$ cat config.mk
export PLATFORM = asap7
export DESIGN_NAME = conversor_display
export DESIGN_NICKNAME = d
export VERILOG_FILES = /design/src/rtl/conversor_display.sv
export SDC_FILE = /design/constraint.sdc
export NUM_CORES = 1
export LEC_CHECK = 0
export BUFFER_PORTS_ARGS = -buffer_cell BUFx4_ASAP7_75t_R
export CORE_MARGIN = 1.5
export CORE_UTILIZATION = 54
export CORNER = BC
export CTS_BUF_LIST = BUFx8_ASAP7_75t_R
export DETAILED_ROUTE_END_ITERATION = 10
export GPL_ROUTABILITY_DRIVEN = 1
export GPL_TIMING_DRIVEN = 0
export PLACE_DENSITY = 0.89
export RECOVER_POWER = 100
export SETUP_SLACK_MARGIN = 15.0
export SYNTH_ARGS = -nofsm -noshare
export SYNTH_HDL_FRONTEND = slang
export SYNTH_SLANG_ARGS = --single-unit
export TNS_END_PERCENT = 1
$ cat constraint.sdc
# times in ps, capacitances in fF
create_clock -name clock -period 210 [get_ports clock]
set_clock_uncertainty 20 [all_clocks]
set_input_delay 42 -clock clock [delete_from_list [all_inputs] [get_ports clock]]
set_output_delay 42 -clock clock [all_outputs]
set_load 2 [all_outputs]
$ cat src/rtl/conversor_display.sv
// Signed 8-bit to four-position 7-seg code converter.
// Serial shift-and-add-3 BCD conversion with optional leading-zero blanking.
module conversor_display #(
  parameter int SUPRIME_ZEROS = 1
) (
  input  logic       clock,
  input  logic       reset,
  input  logic [7:0] valor,
  input  logic       carrega,
  output logic [3:0] digito3,
  output logic [3:0] digito2,
  output logic [3:0] digito1,
  output logic [3:0] digito0,
  output logic       ocupado,
  output logic       pronto
);

  localparam logic [3:0] MENOS  = 4'd10;
  localparam logic [3:0] BRANCO = 4'd11;

  typedef enum logic [1:0] {
    OCIOSO,
    CONVERTE,
    FORMATA
  } estado_t;

  estado_t     estado;
  logic        sinal;
  logic [8:0]  mag;
  logic [11:0] bcd;
  logic [3:0]  cont;

  logic [8:0]  abs_val;
  logic [11:0] bcd_aj;
  logic [11:0] bcd_prox;
  logic [3:0]  f3, f2, f1, f0;
  logic [3:0]  cod_sinal;
  logic [3:0]  cent, dez, uni;
  logic        unused_bits;

  // 9 bits so that -128 yields +128 without overflow
  assign abs_val = valor[7] ? (9'd0 - {valor[7], valor})
                            : {1'b0, valor};

  always_comb begin
    bcd_aj = bcd;
    for (int i = 0; i < 3; i++) begin
      if (bcd[i*4 +: 4] >= 4'd5)
        bcd_aj[i*4 +: 4] = bcd[i*4 +: 4] + 4'd3;
    end
    bcd_prox = {bcd_aj[10:0], mag[7]};
  end

  assign unused_bits = mag[8] ^ bcd_aj[11];

  assign cent = bcd[11:8];
  assign dez  = bcd[7:4];
  assign uni  = bcd[3:0];
  assign cod_sinal = sinal ? MENOS : BRANCO;

  // sign code lands just left of the most significant shown digit
  always_comb begin
    f3 = cod_sinal;
    f2 = cent;
    f1 = dez;
    f0 = uni;
    if (SUPRIME_ZEROS != 0) begin
      if (cent == 4'd0) begin
        f3 = BRANCO;
        if (dez == 4'd0) begin
          f2 = BRANCO;
          f1 = cod_sinal;
        end else begin
          f2 = cod_sinal;
        end
      end
    end
  end

  always_ff @(posedge clock) begin
    if (!reset) begin
      estado  <= OCIOSO;
      sinal   <= 1'b0;
      mag     <= '0;
      bcd     <= '0;
      cont    <= '0;
      digito3 <= BRANCO;
      digito2 <= BRANCO;
      digito1 <= BRANCO;
      digito0 <= BRANCO;
      ocupado <= 1'b0;
      pronto  <= 1'b0;
    end else begin
      pronto <= 1'b0;
      unique case (estado)
        OCIOSO: begin
          if (carrega) begin
            sinal   <= valor[7];
            mag     <= abs_val;
            bcd     <= '0;
            cont    <= '0;
            ocupado <= 1'b1;
            estado  <= CONVERTE;
          end
        end
        CONVERTE: begin
          if (cont == 4'd8) begin
            estado <= FORMATA;
          end else begin
            bcd  <= bcd_prox;
            mag  <= {mag[7:0], 1'b0};
            cont <= cont + 4'd1;
          end
        end
        FORMATA: begin
          digito3 <= f3;
          digito2 <= f2;
          digito1 <= f1;
          digito0 <= f0;
          pronto  <= 1'b1;
          ocupado <= 1'b0;
          estado  <= OCIOSO;
        end
        default: estado <= OCIOSO;
      endcase
    end
  end

endmodule
==> reports/results.txt, run 1 <==
DR vias/cell -> 6.45
Critical hold path startpoint -> digito0[0]
Worst reg-to-reg path cell count -> 5
Post-synthesis xor/xnor area fraction -> 4.23%
Register bit total from synthesis -> 42
Pwr dens -> 18,300 mW/mm^2
Cell family with most CP delay -> compound AO/OA/AOI/OAI gates
Final routed wire length divided by cell count -> 1.53 microns
Worst path cell trace -> INVx1 > OR3x2 > OAI22x1 > AO33x2 > AO21x2
Sum of net half-perimeters after detailed placement -> 383 microns
Slew HR -> 85.5%
Endpoint class of the critical path -> register
Hold buffers post-CTS -> 0
Max Buffers Root-to-Sink -> 2
Critical path data arrival time -> 209 ps
Static Leakage -> 25.2 nW
RSZ-0062 raised after global routing -> true
Number of remaining DRC errors -> 0
Count of input and output buffers -> 24
Iteration-0 DRC count of the detailed router -> 30
Synthesized instance count -> 244
Area fraction of the dominant cell type after synthesis -> 40.4%
Synth area leaders -> DFFHQNx1_ASAP7_75t_R 40%, INVx1_ASAP7_75t_R 7.2%, AO32x1_ASAP7_75t_R 6.2%
1st-pass router iterations -> 3
Total power -> 0.663 mW
Category of the critical setup timing path -> reg -> reg
Sum of negative setup slack -> 0 ps
Synthesis Warnings -> 1
Fraction of final layout cells with drive strength greater than 1 -> 37.2%
Global routing usage summed across all routing layers -> 5.78%
Highest fanout seen on the critical path -> 9
Clock tree from TritonCTS -> built
Status -> finished, final reports clean
Total setup violations reported at the end of the flow -> 0
Max-cap violations -> 0
Antenna Nets Post-Route -> 0
DRT M2 WL -> 201 microns
Share of the synthesized area in compound gates (AO/OA/AOI/OAI) -> 26.8%
Achievable Freq -> 5.03 GHz
Slowest library cell on the worst path -> DFFHQNx2_ASAP7_75t_R
Endpoint of the most critical register-to-register path -> cont[1]
Vias in the first global route -> 1,935
Hold path endpoint -> digito0[0]
FF-to-FF setup slack -> 11 ps
Total Wirelength -> 520 microns
Final critical path time including I/O delays and setup -> 199 ps
Worst Path Required -> 220 ps
Height of the chip -> 10.5 microns
First-pass GRT wire length -> 852 microns
Post-synthesis cell type count -> 36
Hold Vio Cnt, Final -> 0
Class of the tightest hold or removal check -> reg -> reg
Final net count -> 295
CTS resizes -> 0
Biggest cell delay along the critical path -> 43 ps
Fin crit share -> 94.6%
Fraction of the core area covered by cells at the end of the flow -> 66.5%
Core Rows -> 27
Total length of routed M3 wires -> 255 microns
Via total after detailed routing -> 2,188
Area added between synthesis and finish -> 19.3%
Final GP Congestion -> 0.509
Number of sinks handled by clock tree synthesis -> 42
Post-synthesis share of cell area spent on and, or, nand and nor gates -> 16.4%
Clock slew seen by the registers of the worst setup and hold paths -> 13 ps
Launching point of the worst reg2reg path -> estado[0]
Nature of the critical path startpoint -> register
Adder-cell area share of the yosys netlist -> 0%
Starting density of the core -> 55.8%
Sequential share of the synthesized area -> 40.4%
Count of final max-slew check failures -> 0
Leading cell types by count after synthesis -> 50 x INVx1_ASAP7_75t_R, 42 x DFFHQNx1_ASAP7_75t_R, 16 x AO32x1_ASAP7_75t_R, 14 x AO21x1_ASAP7_75t_R, 12 x BUFx2_ASAP7_75t_R
Cell count of the worst hold path -> 1
Overflow left after global routing -> 0
Synth area leader -> DFFHQNx1_ASAP7_75t_R
Standard cell core area -> 54.3 sq um
TritonCTS buffer count -> 5
Highest ir drop seen on vdd -> 5.31 mV
Actual transition at the worst max-transition pin -> 46.5 ps
M4 wire length -> 56 microns
Die X -> 10.5 microns
Netlist area before placement -> 30.3 sq um
Boundary pin count -> 29
Library cell used as clock root buffer -> BUFx8_ASAP7_75t_R
Dominant combinational cell family by area after synthesis -> compound AO/OA/AOI/OAI gates
H-tree depth -> 2
ANT cells -> 0
Die Area -> 110 sq um
Pin count of the biggest net entering global routing -> 15
Async set or reset register ratio after synthesis -> 0%
Most frequent cell after synthesis -> INVx1_ASAP7_75t_R
Clock insertion delay at the later pin of the skew report -> 37 ps
Buffer and inverter count on the worst path -> 1
Per-instance average area after synthesis -> 0.124 sq um
Commonest register cell after synthesis -> DFFHQNx1_ASAP7_75t_R
==> flip-flops by register name, summed over array words and instances (netlist names) <==
signal,flops
bcd,12
mag,8
cont,4
digito0,4
digito1,4
digito2,4
estado,2
digito3,1
ocupado,1
pronto,1
sinal,1
==> layout make-up <==
class | instances | area (sq um)
buffer | 15 | 1.25
clock buffer | 5 | 0.875
clock inverter | 3 | 0.248
fill | 265 | 18.2
inverter | 54 | 2.41
multi-input combinational | 131 | 14.3
sequential | 42 | 12.3
tap | 54 | 1.57
tie | 3 | 0.131
timing repair buffer | 32 | 3.12
==> report_power, final <==
part           leakage, nW  internal (mW)  switching (mW)
Combinational         17.7         0.0575          0.0516
Clock                0.940          0.117           0.113
Sequential            6.51          0.318         0.00488
Total                 25.2          0.493           0.170
==> cells in the final DEF, fill, tap and decap left out, types with 2 or more instances in the layout <==
master                synthesis  final
OR3x1_ASAP7_75t_R             6      6
BUFx8_ASAP7_75t_R             0      5
BUFx6f_ASAP7_75t_R            1      2
OR3x2_ASAP7_75t_R             2      2
AOI22x1_ASAP7_75t_R           7      7
AND2x2_ASAP7_75t_R            5      5
AND3x1_ASAP7_75t_R            7      7
TIEHIx1_ASAP7_75t_R           1      2
DFFHQNx1_ASAP7_75t_R         42     41
BUFx4_ASAP7_75t_R             0     24
INVx1_ASAP7_75t_R            50     51
BUFx2_ASAP7_75t_R            12     14
AO32x1_ASAP7_75t_R           16     16
OR2x2_ASAP7_75t_R             2      3
NAND2x1_ASAP7_75t_R           9      9
XOR2x2_ASAP7_75t_R            2      2
XNOR2x2_ASAP7_75t_R           6      6
AO21x2_ASAP7_75t_R            7      7
NOR2x1_ASAP7_75t_R            6      6
BUFx3_ASAP7_75t_R             2      7
INVx3_ASAP7_75t_R             0      2
INVx2_ASAP7_75t_R             4      3
OA21x2_ASAP7_75t_R            7      7
OA211x2_ASAP7_75t_R          11     11
OR4x1_ASAP7_75t_R             2      2
AOI21x1_ASAP7_75t_R           3      3
AO22x1_ASAP7_75t_R            4      4
AND4x1_ASAP7_75t_R            6      6
AO21x1_ASAP7_75t_R           14     14
==> worst register-to-register path: cells and delay by family, from the launching register on <==
kind	cells	stage delay, ps
and+or+nand+nor	1	36
DFF	1	43
buffers and inverters	1	21
AOI/OAI and AO/OA	3	72
==> cells by family after synthesis <==
| family | Yosys count |
|---|---|
| xor+xnor | 8 |
| simple gates | 51 |
| other cells | 2 |
| buf+inv | 69 |
| compound gates | 72 |
| flops | 42 |
==> worst max-delay path by stage <==
stage	start	slack (ps)	end	cells past startpoint
detailed placement	valor[2]	3	mag[5]	6
finish	estado[0]	11	cont[1]	5
CTS	cont[0]	14	bcd[6]	5
global placement	reset	3	cont[1]	6
floorplan	estado[1]	16	mag[7]	6
global route	estado[0]	8	cont[1]	5
==> per-layer routing <==
| layer | up-vias | share of wire (%) | track usage [%] |
|---|---|---|---|
| M1 | 907 | - | - |
| M2 | 1164 | 39 | 12.8 |
| M3 | 108 | 49 | 11.3 |
| M4 | 9 | 11 | 2.74 |
| M5 | 0 | 1.3 | 1.21 |
| M6 | 0 | 0 | 0 |
| M7 | - | 0 | 0 |
==> per-stage QoR <==
stage          setup WS [ps]  area, sq um  std cells  hold slack, ps
2_1_floorplan           16.2         30.4        245            14.3
3_3_place_gp            3.23         34.5        323            15.0
3_5_place_dp            3.14         34.5        323            15.2
4_1_cts                 14.3         35.8        333            15.5
5_1_grt                 7.67         36.1        339            16.8
6_report                11.3         36.1        339            15.1
==> repair_timing <==
item,in CTS,in global routing
setup endpoints to repair,12,12
pin swaps,0,2
endpoints found under the hold margin,0,0
setup buffers,2,6
Power figures use the tool's default switching activity.
==> run 2: changes to the inputs <==
--- a/config.mk
+++ b/config.mk
@@ -7,15 +7,14 @@
 export LEC_CHECK = 0
 export BUFFER_PORTS_ARGS = -buffer_cell BUFx4_ASAP7_75t_R
 export CORE_MARGIN = 1.5
-export CORE_UTILIZATION = 54
+export CORE_UTILIZATION = 35
 export CORNER = BC
 export CTS_BUF_LIST = BUFx8_ASAP7_75t_R
 export DETAILED_ROUTE_END_ITERATION = 10
 export GPL_ROUTABILITY_DRIVEN = 1
 export GPL_TIMING_DRIVEN = 0
-export PLACE_DENSITY = 0.89
+export PLACE_DENSITY = 0.66
 export RECOVER_POWER = 100
-export SETUP_SLACK_MARGIN = 15.0
 export SYNTH_ARGS = -nofsm -noshare
 export SYNTH_HDL_FRONTEND = slang
 export SYNTH_SLANG_ARGS = --single-unit
==> run 2 against run 1 <==
Effect of this change:
- via count shrank 1.7%
- worst hold slack improved by 0.25 ps
- first-iteration DRC count grew to 2.9 times the previous value
- sequential share of layout area grew 0.16 points
- total power decreased by 0.70%
- clock power about the same
- critical path depth is the same
- critical path type unchanged
==> reports/results.txt, run 2 (synthesis results as in run 1) <==
Category of the critical setup timing path -> reg -> reg
Via total after detailed routing -> 2,150 (-1.7%)
Class of the tightest hold or removal check -> reg -> reg
Clock insertion delay at the later pin of the skew report -> 37 ps (about the same)
Overflow left after global routing -> 0 (unchanged)
Status -> finished, final reports clean
Global routing usage summed across all routing layers -> 4.40% (-1.4 points)
Highest fanout seen on the critical path -> 10 (+1)
Sum of net half-perimeters after detailed placement -> 403 microns (+5.3%)
Highest-count cells in the layout ignoring fill and taps -> 51 x INVx1_ASAP7_75t_R, 40 x DFFHQNx1_ASAP7_75t_R, 24 x BUFx4_ASAP7_75t_R
ANT cells -> 0 (unchanged)
Fraction of final layout cells with drive strength greater than 1 -> 35.5% (-1.7 points)
Clock tree from TritonCTS -> built
Largest register FFs -> 12 (unchanged)
H-tree depth -> 2 (unchanged)
RSZ-0062 raised after global routing -> false
Actual transition at the worst max-transition pin -> 50.3 ps (+3.88 ps)
Boundary pin count -> 29 (unchanged)
Critical path data arrival time -> 214 ps (+5 ps)
Largest registers -> bcd x12, mag x8
DR vias/cell -> 6.20 (-4.0%)
Iteration-0 DRC count of the detailed router -> 86 (+190%)
Final critical path time including I/O delays and setup -> 205 ps (+5.95 ps)
Pin count of the biggest net entering global routing -> 15 (unchanged)
Final GP Congestion -> 0.535 (+5.2%)
Pwr dens -> 18,300 mW/mm^2 (-0.34%)
Worst Path Required -> 219 ps (about the same)
Library cell used as clock root buffer -> BUFx8_ASAP7_75t_R
Sum of negative setup slack -> 0 ps (unchanged)
Static Leakage -> 24.6 nW (-2.4%)
Core Rows -> 34 (+26%)
TritonCTS buffer count -> 5 (unchanged)
Count of final max-slew check failures -> 0 (unchanged)
Area added between synthesis and finish -> 18.8%
Area of all placed cells without fillers -> 36.0 sq um (-0.36%)
Total Wirelength -> 533 microns (+2.5%)
Register bank with the most flops -> bcd
Most common library cell in the layout ignoring fill and taps -> INVx1_ASAP7_75t_R
Number of sinks handled by clock tree synthesis -> 42 (unchanged)
Vias in the first global route -> 2,030 (+4.9%)
Height of the chip -> 12.3 microns (+17%)
Standard cell core area -> 85.3 sq um (+57%)
Hold Vio Cnt, Final -> 0 (unchanged)
Endpoint class of the critical path -> register
Starting density of the core -> 35.5% (-20 points)
Antenna Nets Post-Route -> 0 (unchanged)
Total power -> 0.658 mW (-0.70%)
Final routed wire length divided by cell count -> 1.54 microns (+0.14%)
Die Area -> 151 sq um (+38%)
Total setup violations reported at the end of the flow -> 0 (unchanged)
1st-pass router iterations -> 4 (+1)
Highest ir drop seen on vdd -> 4.83 mV (-9.1%)
Achievable Freq -> 4.89 GHz (-2.9%)
Nature of the critical path startpoint -> register
Max Buffers Root-to-Sink -> 2 (unchanged)
Slew HR -> 84.3% (-1.2 points)
Clock slew seen by the registers of the worst setup and hold paths -> 14 ps (about the same)
Number of remaining DRC errors -> 0 (unchanged)
Post-Place Cell Area -> 34.8 sq um (+0.89%)
Fin crit share -> 97.5% (+2.8 points)
Die X -> 12.3 microns (+17%)
Final net count -> 289 (-2.0%)
First-pass GRT wire length -> 886 microns (+4.0%)
Max-cap violations -> 0 (unchanged)
Final hold slack -> 15.4 ps (+0.247 ps)
Count of input and output buffers -> 24 (unchanged)
-- run 2: final timing paths --
path	depth (start not counted)	start	slack, ps	endpoint
setup / recovery	5	cont[0]	5	bcd[9]
hold / removal	1	digito1[3]	15	digito1[3]
setup reg to reg	5	cont[0]	5	bcd[9]
hold reg to reg	1	digito1[3]	15	digito1[3]
-- run 2: through the flow --
| stage | std cells | setup slack, ps | utilization [%] |
|---|---|---|---|
| after global placement | 337 | -7.08 | 40.8 |
| after global routing | 347 | 0.874 | 42.2 |
| after floorplan | 245 | 4.90 | - |
| final | 347 | 5.33 | 42.2 |
| after CTS | 345 | 4.41 | 42.1 |
| after detailed placement | 337 | -6.83 | 40.8 |
-- run 2: worst max-delay path: stages (launching register included) --
cell	delay, ps
DFFHQNx1_ASAP7_75t_R	47
AND4x1_ASAP7_75t_R	43
OR2x6_ASAP7_75t_R	25
AND3x4_ASAP7_75t_R	24
BUFx6f_ASAP7_75t_R	16
AO32x1_ASAP7_75t_R	19
-- run 2: per-layer routing --
layer | GRT usage (%) | vias up | wire, microns | share of wire (%)
M1 | - | 895 | - | -
M2 | 10.2 | 1119 | 225 | 42
M3 | 8.32 | 128 | 241 | 45
M4 | 1.91 | 8 | 57 | 11
M5 | 0.981 | 0 | 8 | 1.5
M6 | 0 | 0 | 0 | 0
M7 | 0 | - | 0 | 0
-- run 2: cell type report --
type	count	area, sq um
fillers	432	49.3
multi-input cells	131	14.3
flip-flops and latches	42	12.3
repair buffers	26	2.61
inverters	54	2.41
well taps	68	1.98
plain buffers	15	1.20
clock buffers	5	0.875
clock inverters	3	0.248
tie cells	3	0.131
-- run 2: timing repair --
action	CTS	global route
endpoints found under the setup margin	5	2
gates resized for setup	2	0
setup buffers	0	2
pin swaps	0	1
hold buffers	0	0
-- run 2: power by group --
| group | total [mW] | switching (mW) | internal, mW |
|---|---|---|---|
| sequential | 0.325 | 0.00663 | 0.318 |
| clock | 0.230 | 0.113 | 0.117 |
| combinational | 0.103 | 0.0486 | 0.0545 |
==> run 3: changes to the inputs <==
--- a/config.mk
+++ b/config.mk
@@ -13,7 +13,6 @@
 export DETAILED_ROUTE_END_ITERATION = 10
 export GPL_ROUTABILITY_DRIVEN = 1
 export GPL_TIMING_DRIVEN = 0
-export PLACE_DENSITY = 0.66
 export RECOVER_POWER = 100
 export SYNTH_ARGS = -nofsm -noshare
 export SYNTH_HDL_FRONTEND = slang
==> run 3 against run 2 <==
Effect of this change:
- first-iteration DRC count decreased by 21%
- sequential power about the same
- sequential cell count unchanged
- via count decreased by 0.65%
- maximum frequency decreased by 0.12%
- cell count unchanged
==> reports/results.txt, run 3 (synthesis results as in run 1) <==
Vias in the first global route -> 1,984 (-2.3%)
Cell count of the worst hold path -> 1 (unchanged)
Number of remaining DRC errors -> 0 (unchanged)
Final routed wire length divided by cell count -> 1.54 microns (unchanged)
Nature of the critical path startpoint -> register
Worst reg-to-reg path cell count -> 6 (+1)
Net Sw Frac -> 25.2% (-0.49 points)
Via total after detailed routing -> 2,136 (-0.65%)
Hold Vio Cnt, Final -> 0 (unchanged)
Hold buffers post-CTS -> 0 (unchanged)
Largest register FFs -> 12 (unchanged)
M4 wire length -> 42 microns (-26%)
Fraction of final layout cells with drive strength greater than 1 -> 34.8% (-0.72 points)
Area of all placed cells without fillers -> 35.9 sq um (-0.16%)
Placed cell count -> 337 (unchanged)
Max Buffers Root-to-Sink -> 2 (unchanged)
Boundary pin count -> 29 (unchanged)
Total setup violations reported at the end of the flow -> 0 (unchanged)
Highest fanout seen on the critical path -> 10 (unchanged)
Fraction of the core area covered by cells at the end of the flow -> 42.2% (-0.068 points)
Number of fillers in the final layout -> 447 (+3.5%)
1st-pass router iterations -> 3 (-1)
Worst path cell trace -> INVx2 > OR3x1 > BUFx3 > OR5x1 > INVx1 > OA21x2
H-tree depth -> 2 (unchanged)
Class of the tightest hold or removal check -> reg -> reg
Total Wirelength -> 533 microns (unchanged)
Sum of net half-perimeters after detailed placement -> 403 microns (+0.15%)
Final GP Congestion -> 0.522 (-2.4%)
Non-filler cells, final -> 347 (unchanged)
Clock tree from TritonCTS -> built
Final net count -> 289 (unchanged)
Die X -> 12.3 microns (unchanged)
Actual transition at the worst max-transition pin -> 44.9 ps (-5.46 ps)
Sw power -> 0.164 mW (-2.9%)
Sum of negative setup slack -> 0 ps (unchanged)
Portion of total power attributed to the clock network -> 34.2% (-0.8 points)
Relative contribution of sequential cells to total power -> 49.9% (+0.5 points)
Count of final max-slew check failures -> 0 (unchanged)
Max-cap violations -> 0 (unchanged)
Clock insertion delay at the later pin of the skew report -> 37 ps (about the same)
Iteration-0 DRC count of the detailed router -> 68 (-21%)
Library cell used as clock root buffer -> BUFx8_ASAP7_75t_R
Slowest library cell on the worst path -> DFFHQNx2_ASAP7_75t_R
Slew HR -> 86.0% (+1.7 points)
RSZ-0062 raised after global routing -> false
ANT cells -> 0 (unchanged)
Height of the chip -> 12.3 microns (unchanged)
Comb power frac -> 15.8% (about the same)
Standard cell core area -> 85.3 sq um (unchanged)
Achievable Freq -> 4.88 GHz (-0.12%)
Final critical path time including I/O delays and setup -> 205 ps (+0.242 ps)
Endpoint class of the critical path -> register
Highest ir drop seen on vdd -> 4.75 mV (-1.6%)
Pin count of the biggest net entering global routing -> 14 (-1)
Total length of routed M3 wires -> 243 microns (+0.83%)
Internal power consumption -> 0.487 mW (-0.42%)
Post-Place Cell Area -> 34.8 sq um (unchanged)
First-pass GRT wire length -> 882 microns (-0.45%)
Count of input and output buffers -> 24 (unchanged)
Highest-count cells in the layout ignoring fill and taps -> 51 x INVx1_ASAP7_75t_R, 40 x DFFHQNx1_ASAP7_75t_R, 24 x BUFx4_ASAP7_75t_R
TritonCTS buffer count -> 5 (unchanged)
Status -> finished, final reports clean
Overflow left after global routing -> 0 (unchanged)
Starting density of the core -> 35.5% (unchanged)
Largest registers -> bcd x12, mag x8
Top routing layer in use -> M5
Register bank with the most flops -> bcd
Worst Path Required -> 221 ps (about the same)
Static Leakage -> 24.4 nW (-0.46%)
Critical path data arrival time -> 215 ps (about the same)
Category of the critical setup timing path -> reg -> reg
Global routing usage summed across all routing layers -> 4.43% (+0.028 points)
DR vias/cell -> 6.16 (-0.65%)
Pwr dens -> 18,100 mW/mm^2 (-0.90%)
Antenna Nets Post-Route -> 0 (unchanged)
Area added between synthesis and finish -> 18.6%
Die Area -> 151 sq um (unchanged)
Number of sinks handled by clock tree synthesis -> 42 (unchanged)
Fin crit share -> 97.6% (+0.12 points)
Core Rows -> 34 (unchanged)
Clock slew seen by the registers of the worst setup and hold paths -> 13 ps (about the same)
DRT M2 WL -> 238 microns (+5.8%)
Most common library cell in the layout ignoring fill and taps -> INVx1_ASAP7_75t_R
Biggest cell delay along the critical path -> 52 ps (+5 ps)
## run 3: cell count changes in the layout (fill, tap and decap cells not counted)
cell               previous run  this run
OR3x1_ASAP7_75t_R             6         8
INVx6_ASAP7_75t_R             1         0
OR3x2_ASAP7_75t_R             2         0
INVx4_ASAP7_75t_R             0         1
## run 3: layout make-up
| cell class | count | area, sq um | share of cell area (%) |
|---|---|---|---|
| Buffer | 15 | 1.20 | 3.33 |
| Clock buffer | 5 | 0.875 | 2.43 |
| Clock inverter | 3 | 0.204 | 0.568 |
| Inverter | 54 | 2.42 | 6.73 |
| Multi-Input combinational cell | 131 | 14.2 | 39.6 |
| Sequential cell | 42 | 12.3 | 34.2 |
| Tap cell | 68 | 1.98 | 5.52 |
| Tie cell | 3 | 0.131 | 0.365 |
| Timing Repair Buffer | 26 | 2.61 | 7.26 |
## run 3: power groups by stage
stage	clock [mW]	sequential (mW)	combinational [mW]
finish	0.223	0.325	0.103
global route	0.235	0.325	0.108
CTS	0.226	0.325	0.102
detailed placement	0	0.335	0.102
global placement	0	0.335	0.102
floorplan	0	0.334	0.0839
## run 3: per-layer routing
| metal | up-vias | GRT usage (%) |
|---|---|---|
| M1 | 895 | - |
| M2 | 1127 | 10.1 |
| M3 | 101 | 8.51 |
| M4 | 13 | 1.88 |
| M5 | 0 | 1.04 |
| M6 | 0 | 0 |
| M7 | - | 0 |
## run 3: path summary, 6_finish.rpt
kind / slack, ps / to / from
worst max register to register: 5 / mag[7] / estado[0]
worst max-delay path: 5 / mag[7] / estado[0]
worst min register to register: 15 / digito0[0] / digito0[0]
worst min-delay path: 15 / digito0[0] / digito0[0]
## run 3: repair_timing
item                       in CTS  in global routing
setup buffers                   0                  2
setup endpoints to repair       5                  4
pin swaps                       0                  1
cloned                          0                  0
resized for setup               2                  0
## run 3: worst max-delay path: cells and delay by family (launching register included)
family,cells,cell delay (ps)
flip-flops,1,52
AO/OA/AOI/OAI,1,15
buffers and inverters,3,45
AND/OR/NAND/NOR,2,65
## run 3: per-stage QoR
| step | hold slack [ps] | power [mW] | setup slack, ps |
|---|---|---|---|
| 5_1_grt | 16.7 | 0.669 | 1.09 |
| 4_1_cts | 15.6 | 0.653 | 5.22 |
| 2_1_floorplan | 14.3 | 0.418 | 4.90 |
| 3_5_place_dp | 15.3 | 0.437 | -7.11 |
| 3_3_place_gp | 15.0 | 0.437 | -7.09 |
| 6_report | 15.5 | 0.651 | 5.09 |
